--- src/rtl/relu_stream_ctrl_if.sv ---
// Stream/config bundle for relu_stream_ctrl: job setup, input beats, output beats, status.
// The master side is the job/producer/consumer environment; slave is the controller.
interface relu_stream_ctrl_if #(
    parameter int FW    = 16,
    parameter int LANES = 8,
    parameter int LW    = 16,
    parameter int ZW    = 24
);
    logic                  start_i;
    logic [LW-1:0]         len_i;
    logic                  relu_en_i;
    logic                  cfg_ready_o;
    logic                  in_valid_i;
    logic [LANES*FW-1:0]   in_data_i;
    logic                  in_ready_o;
    logic                  out_valid_o;
    logic [LANES*FW-1:0]   out_data_o;
    logic                  out_last_o;
    logic                  out_ready_i;
    logic                  done_o;
    logic [ZW-1:0]         zero_cnt_o;

    modport master (
        output start_i, len_i, relu_en_i, in_valid_i, in_data_i, out_ready_i,
        input  cfg_ready_o, in_ready_o, out_valid_o, out_data_o, out_last_o,
               done_o, zero_cnt_o
    );

    modport slave (
        input  start_i, len_i, relu_en_i, in_valid_i, in_data_i, out_ready_i,
        output cfg_ready_o, in_ready_o, out_valid_o, out_data_o, out_last_o,
               done_o, zero_cnt_o
    );
endinterface

--- src/rtl/relu_stream_ctrl.sv ---
// Per-layer ReLU sequencer: lane-parallel clamp into a single output register with
// valid/ready flow control, beat counting, last/done generation and sparsity statistics.

module relu_lane #(
    parameter int FW = 16
) (
    input  logic [FW-1:0] x,
    input  logic          en,
    output logic [FW-1:0] y,
    output logic          clamp
);
    assign clamp = en & x[FW-1];
    assign y     = clamp ? '0 : x;
endmodule

module relu_stream_ctrl #(
    parameter int FW    = 16,
    parameter int LANES = 8,
    parameter int LW    = 16,
    parameter int ZW    = 24
) (
    input  logic                clk_i,
    input  logic                rst_i,
    relu_stream_ctrl_if.slave   bus
);
    localparam int CW = $clog2(LANES + 1);

    typedef enum logic [1:0] {IDLE, RUN, DRAIN} state_t;

    state_t                    state, state_nx;
    logic [LW-1:0]             len_q, beat_cnt;
    logic                      relu_en_q;
    logic [LANES-1:0][FW-1:0]  in_lanes, res_lanes, out_q;
    logic [LANES-1:0]          clamp;
    logic [CW-1:0]             nclamp;
    logic [ZW:0]               zsum;
    logic [ZW-1:0]             zero_cnt_q;
    logic                      out_valid_q, out_last_q, done_q;
    logic                      in_ready, accept, out_hs, cfg_go, last_acc;

    assign in_lanes = bus.in_data_i;

    for (genvar k = 0; k < LANES; k++) begin : g_lane
        relu_lane #(.FW(FW)) u_lane (
            .x     (in_lanes[k]),
            .en    (relu_en_q),
            .y     (res_lanes[k]),
            .clamp (clamp[k])
        );
    end

    // One output register: a new beat may enter whenever the held one leaves this cycle.
    assign in_ready = (state == RUN) & (~out_valid_q | bus.out_ready_i);
    assign accept   = bus.in_valid_i & in_ready;
    assign out_hs   = out_valid_q & bus.out_ready_i;
    assign cfg_go   = (state == IDLE) & bus.start_i;
    assign last_acc = accept & ((beat_cnt + LW'(1)) == len_q);

    always_comb begin
        nclamp = '0;
        for (int k = 0; k < LANES; k++) nclamp = nclamp + CW'(clamp[k]);
    end

    // One extra bit catches overflow so the statistic saturates instead of wrapping.
    assign zsum = {1'b0, zero_cnt_q} + (ZW+1)'(nclamp);

    always_comb begin
        state_nx = state;
        case (state)
            IDLE:    if (bus.start_i && (bus.len_i != '0)) state_nx = RUN;
            RUN:     if (last_acc) state_nx = DRAIN;
            DRAIN:   if (out_hs) state_nx = IDLE;
            default: state_nx = IDLE;
        endcase
    end

    always_ff @(posedge clk_i or posedge rst_i) begin
        if (rst_i) state <= IDLE;
        else       state <= state_nx;
    end

    always_ff @(posedge clk_i or posedge rst_i) begin
        if (rst_i) begin
            len_q       <= '0;
            relu_en_q   <= 1'b0;
            beat_cnt    <= '0;
            zero_cnt_q  <= '0;
            out_q       <= '0;
            out_valid_q <= 1'b0;
            out_last_q  <= 1'b0;
            done_q      <= 1'b0;
        end else begin
            done_q <= (cfg_go && (bus.len_i == '0)) || ((state == DRAIN) && out_hs);
            if (cfg_go) begin
                len_q      <= bus.len_i;
                relu_en_q  <= bus.relu_en_i;
                beat_cnt   <= '0;
                zero_cnt_q <= '0;
            end
            if (accept) begin
                out_q       <= res_lanes;
                out_valid_q <= 1'b1;
                out_last_q  <= last_acc;
                beat_cnt    <= beat_cnt + LW'(1);
                zero_cnt_q  <= zsum[ZW] ? '1 : zsum[ZW-1:0];
            end else if (out_hs) begin
                out_valid_q <= 1'b0;
                out_last_q  <= 1'b0;
            end
        end
    end

    assign bus.cfg_ready_o = (state == IDLE);
    assign bus.in_ready_o  = in_ready;
    assign bus.out_valid_o = out_valid_q;
    assign bus.out_data_o  = out_q;
    assign bus.out_last_o  = out_last_q;
    assign bus.done_o      = done_q;
    assign bus.zero_cnt_o  = zero_cnt_q;
endmodule
--- src/flat_wrapper.sv ---
// flat-port wrapper written by rule: the top's interface ports become plain ports
module relu_stream_ctrl_flat 
#(
    parameter int FW    = 16,
    parameter int LANES = 8,
    parameter int LW    = 16,
    parameter int ZW    = 24
)
  (clk_i, rst_i, bus_start_i, bus_len_i, bus_relu_en_i, bus_in_valid_i, bus_in_data_i, bus_out_ready_i, bus_cfg_ready_o, bus_in_ready_o, bus_out_valid_o, bus_out_data_o, bus_out_last_o, bus_done_o, bus_zero_cnt_o);
  relu_stream_ctrl_if #(.FW(FW), .LANES(LANES), .LW(LW), .ZW(ZW)) bus_i ();
  input  logic clk_i;
  input  logic rst_i;
  input wire logic [$bits(bus_i.start_i)-1:0] bus_start_i;
  input wire logic [$bits(bus_i.len_i)-1:0] bus_len_i;
  input wire logic [$bits(bus_i.relu_en_i)-1:0] bus_relu_en_i;
  input wire logic [$bits(bus_i.in_valid_i)-1:0] bus_in_valid_i;
  input wire logic [$bits(bus_i.in_data_i)-1:0] bus_in_data_i;
  input wire logic [$bits(bus_i.out_ready_i)-1:0] bus_out_ready_i;
  output wire logic [$bits(bus_i.cfg_ready_o)-1:0] bus_cfg_ready_o;
  output wire logic [$bits(bus_i.in_ready_o)-1:0] bus_in_ready_o;
  output wire logic [$bits(bus_i.out_valid_o)-1:0] bus_out_valid_o;
  output wire logic [$bits(bus_i.out_data_o)-1:0] bus_out_data_o;
  output wire logic [$bits(bus_i.out_last_o)-1:0] bus_out_last_o;
  output wire logic [$bits(bus_i.done_o)-1:0] bus_done_o;
  output wire logic [$bits(bus_i.zero_cnt_o)-1:0] bus_zero_cnt_o;
  assign bus_i.start_i = bus_start_i;
  assign bus_i.len_i = bus_len_i;
  assign bus_i.relu_en_i = bus_relu_en_i;
  assign bus_i.in_valid_i = bus_in_valid_i;
  assign bus_i.in_data_i = bus_in_data_i;
  assign bus_i.out_ready_i = bus_out_ready_i;
  assign bus_cfg_ready_o = bus_i.cfg_ready_o;
  assign bus_in_ready_o = bus_i.in_ready_o;
  assign bus_out_valid_o = bus_i.out_valid_o;
  assign bus_out_data_o = bus_i.out_data_o;
  assign bus_out_last_o = bus_i.out_last_o;
  assign bus_done_o = bus_i.done_o;
  assign bus_zero_cnt_o = bus_i.zero_cnt_o;
  relu_stream_ctrl #(.FW(FW), .LANES(LANES), .LW(LW), .ZW(ZW)) u_core (.clk_i(clk_i), .rst_i(rst_i), .bus(bus_i));
endmodule
--- config.mk ---
export PLATFORM = ihp-sg13g2
export DESIGN_NAME = relu_stream_ctrl_flat
export DESIGN_NICKNAME = d
export VERILOG_FILES = /design/src/rtl/relu_stream_ctrl_if.sv /design/src/rtl/relu_stream_ctrl.sv /design/src/flat_wrapper.sv
export SDC_FILE = /design/constraint.sdc
export NUM_CORES = 1
export LEC_CHECK = 0
export ABC_AREA = 1
export BUFFER_PORTS_ARGS = -buffer_cell sg13g2_buf_2
export CORE_MARGIN = 20
export CORE_UTILIZATION = 45
export CTS_CLUSTER_DIAMETER = 50
export DETAILED_ROUTE_END_ITERATION = 8
export GPL_TIMING_DRIVEN = 0
export PLACE_DENSITY = 0.74
export SLEW_MARGIN = 40
export SYNTH_ARGS = -nofsm -noshare
export SYNTH_HDL_FRONTEND = slang
export SYNTH_HIERARCHICAL = 1
export SYNTH_SLANG_ARGS = --single-unit
--- constraint.sdc ---
create_clock -name clk_i -period 3.4 [get_ports clk_i]
set_input_delay 0.17 -clock clk_i [delete_from_list [all_inputs] [get_ports clk_i]]
set_output_delay 0.17 -clock clk_i [all_outputs]
set_load 0.05 [all_outputs]
==> qor.csv <==
stage,metric,value,unit
finish,Inserted Diodes,0,
yosys,XOR/XNOR Fraction of Synth Area,0.03575,
timing,post-route minimum period,3.121,ns
placement,# port buffers,298,
clocking,clk slew on worst S/H paths,0.03,ns
floorplan,die height,243.7,um
clocking,TritonCTS clock tree,done,
min_path,worst min path class,primary input to flip-flop,
setup_path,crit end category,flip-flop,
floorplan,core area,40770,sq um
setup_path,CP required,3.64,ns
drt,initial DRC count,396,
min_path,worst hold path cell count,3,
placement,placed inst area,21930,sq um
min_path,hold path endpoint,u_core/bus.done_o,
yosys,#FFs+latches synth,190,
floorplan,I/O Pins,307,
job,max_cap viols,0,
yosys,"Cell Area, Synth",18680,sq um
yosys,ranking of synthesized cells by area,"dfrbpq_1 50%, mux2_1 14%, a21oi_2 6.6%",
power,internal power,0.006337,W
power,Clk pwr share,0.236,
global_route,vias in the first global route,8602,
setup_path,"critical path fanouts, max",8,
setup_path,crit path max-delay cell type,dfrbpq_2,
setup_path,reg-to-reg endpoint,u_core/bus.zero_cnt_o[13],
drt,first-pass iteration count of the detailed router,4,
finish,area grow syn2layout,28.32,%
yosys,most common cell in the synthesized netlist,dfrbpq_1,
global_route,largest net degree at the start of global routing,17,
global_route,Total GRT Usage,0.09847,
global_route,first-pass GRT wire length,65250,um
placement,RePlAce Congestion,0.5754,
clocking,Max H-tree Level,5,
drt,drt drc,0,
global_route,grt ovf,0,
clocking,CTS max path bufs,3,
finish,Layout Utilization,0.5879,
finish,fin area,23970,sq um
timing,# setup viols final,0,
power,Power per Cell Area,373.9,nW/um^2
setup_path,worst r2r src,u_core/relu_en_q,
drt,drt total wl,44810,um
clocking,# clock sinks,190,
setup_path,CP peak stage delay,0.21,ns
power,static leakage,1265,nW
floorplan,tap cells,0,
power,Psw,0.002625,W
yosys,post-synthesis sequential area ratio,0.4983,
yosys,post-synthesis compound-gate area fraction,0.1172,
yosys,Main synth FF type,dfrbpq_1,
power,switching portion of total power,0.2928,
yosys,Cell variety after synth,29,
floorplan,die span in x,243.7,um
finish,share of cells above drive strength 1,0.3485,
timing,pins over their slew limit,0,
yosys,syn_area_per_cell,19.22,sq um
clocking,Worst-Skew Late Latency,0.37,ns
yosys,post-synthesis mux area share,0.1408,
min_path,min-delay src,bus_out_ready_i,
drt,via count,8192,
clocking,CTS Root Cell,buf_8,
drt,DR WL/cell,31.29,um
floorplan,FP Rows,53,
timing,Worst-Margin Slew,0.3078,ns
power,sequential share of power,0.454,
setup_path,worst path arrival time,3.36,ns
timing,RSZ-0062 raised after global routing,false,
timing,Final period util,0.9181,
timing,max-fanout violation count,1,
yosys,Yosys warnings,12,
power,Comb power frac,0.310,
clocking,CTS Buf Count,49,
setup_path,CP Class,flip-flop to flip-flop,
status,failing checks,fanout limit,
drt,antenna-violating nets left,0,
timing,clk_skew,0.005845,ns
yosys,main combinational cell family by area after synthesis,multiplexers,
placement,hpwl dp,35290,um
timing,maximum achievable frequency,320.4,MHz
yosys,Commonest cells post-synth,"190 x dfrbpq_1, 178 x inv_1, 145 x mux2_1",
yosys,Yosys top cell by area,dfrbpq_1,
floorplan,die area,59410,sq um
yosys,simple-gate share of the synthesized area,0.07470,
finish,Nets,1582,
global_route,initial antenna violation count,0,
drt,Vias/cell,5.721,
yosys,Synth Net Count,1122,
power,worst vdd ir,5.659,mV
timing,final hold slack,0.01889,ns
yosys,Post-Syn Instances,972,
status,status,"finished, violations left",
setup_path,critical path launch point type,flip-flop,
setup_path,Worst R2R Path Depth,35,
floorplan,Initial Utilization,0.4581,
timing,relative slew slack,0.8772,
timing,final hold vios,0,
yosys,top cell type's share of synthesized area,0.4983,
setup_path,r2r setup slk,0.28,ns
==> layout make-up <==
| type | count | area [sq um] |
|---|---|---|
| sequential | 190 | 9310 |
| fill | 2055 | 16800 |
| clock buffer | 49 | 1504 |
| multi-input combinational | 543 | 6898 |
| inverter | 181 | 1002 |
| buffer | 58 | 1511 |
| clock inverter | 2 | 10.89 |
| timing repair buffer | 409 | 3734 |
==> through the flow <==
step | TNS [ns] | cells | setup slack, ns | total power [W]
floorplan | 0 | 972 | 0.5117 | 0.006013
global placement | -0.5864 | 1270 | -0.06691 | 0.006741
detailed placement | -10.72 | 1345 | -0.7004 | 0.006818
CTS | 0 | 1422 | 0.01350 | 0.008968
global route | 0 | 1432 | 0.02610 | 0.009298
finish | 0 | 1432 | 0.2786 | 0.008964
==> metal layers <==
metal	share of wire	vias up	wire (um)	GRT usage
Metal1	-	4203	-	-
Metal2	0.53	3843	23940	0.2469
Metal3	0.44	146	19700	0.1538
Metal4	0.026	0	1171	0.003336
Metal5	0	-	0	0
==> placed cells by master (no fill, tap or decap), types with 29 or more instances in the layout <==
master and n:
a21oi_1 55, a21oi_2 85, buf_1 113, buf_16 42
buf_2 299, buf_8 42, dfrbpq_1 189, inv_1 178
mux2_1 145, nand2_1 83, o21ai_1 38, xnor2_1 29
==> flip-flops by register name (all words and copies together) (netlist names) <==
register                flops
u_core/bus.out_valid_o      1
u_core/bus.out_last_o       1
u_core/len_q               16
u_core/bus.out_data_o     128
u_core/beat_cnt            16
u_core/relu_en_q            1
u_core/state                2
u_core/bus.zero_cnt_o      24
u_core/bus.done_o           1
==> critical path, delay by kind of cell, from the launching register on <==
family | cells | cell delay [ns]
buf+inv | 9 | 0.77
flops | 1 | 0.21
compound gates | 4 | 0.31
simple gates | 22 | 1.70
==> how the worst max path moves through the flow <==
stage | to | slack [ns] | startpoint
final | u_core/bus.zero_cnt_o[13] | 0.28 | u_core/relu_en_q
after global routing | u_core/bus.zero_cnt_o[13] | 0.03 | u_core/relu_en_q
after CTS | u_core/bus.zero_cnt_o[13] | 0.01 | u_core/relu_en_q
after detailed placement | u_core/bus.zero_cnt_o[13] | -0.70 | u_core/relu_en_q
after global placement | u_core/bus.zero_cnt_o[13] | -0.07 | u_core/relu_en_q
after floorplan | u_core/bus.zero_cnt_o[15] | 0.51 | u_core/relu_en_q
==> what timing repair did <==
action	CTS	global route
endpoints found under the hold margin	17	0
gates cloned	0	0
resized for setup	7	12
hold buffers	17	0
pin swaps	2	17
setup buffers	9	12
endpoints found under the setup margin	24	21
==> cell families after synthesis <==
logic type	count (synthesis)
xor+xnor	46
simple gates	165
buf+inv	239
flops	190
compound gates	187
mux	145
==> power groups by stage <==
| stage | sequential (W) | clock, W | combinational (W) |
|---|---|---|---|
| global route | 0.00412 | 0.00224 | 0.00294 |
| detailed placement | 0.00409 | 0 | 0.00273 |
| CTS | 0.00408 | 0.00214 | 0.00275 |
| floorplan | 0.00483 | 0 | 0.00118 |
| global placement | 0.00411 | 0 | 0.00263 |
| finish | 0.00407 | 0.00212 | 0.00278 |
No activity file was read; power rests on OpenSTA's default activity.
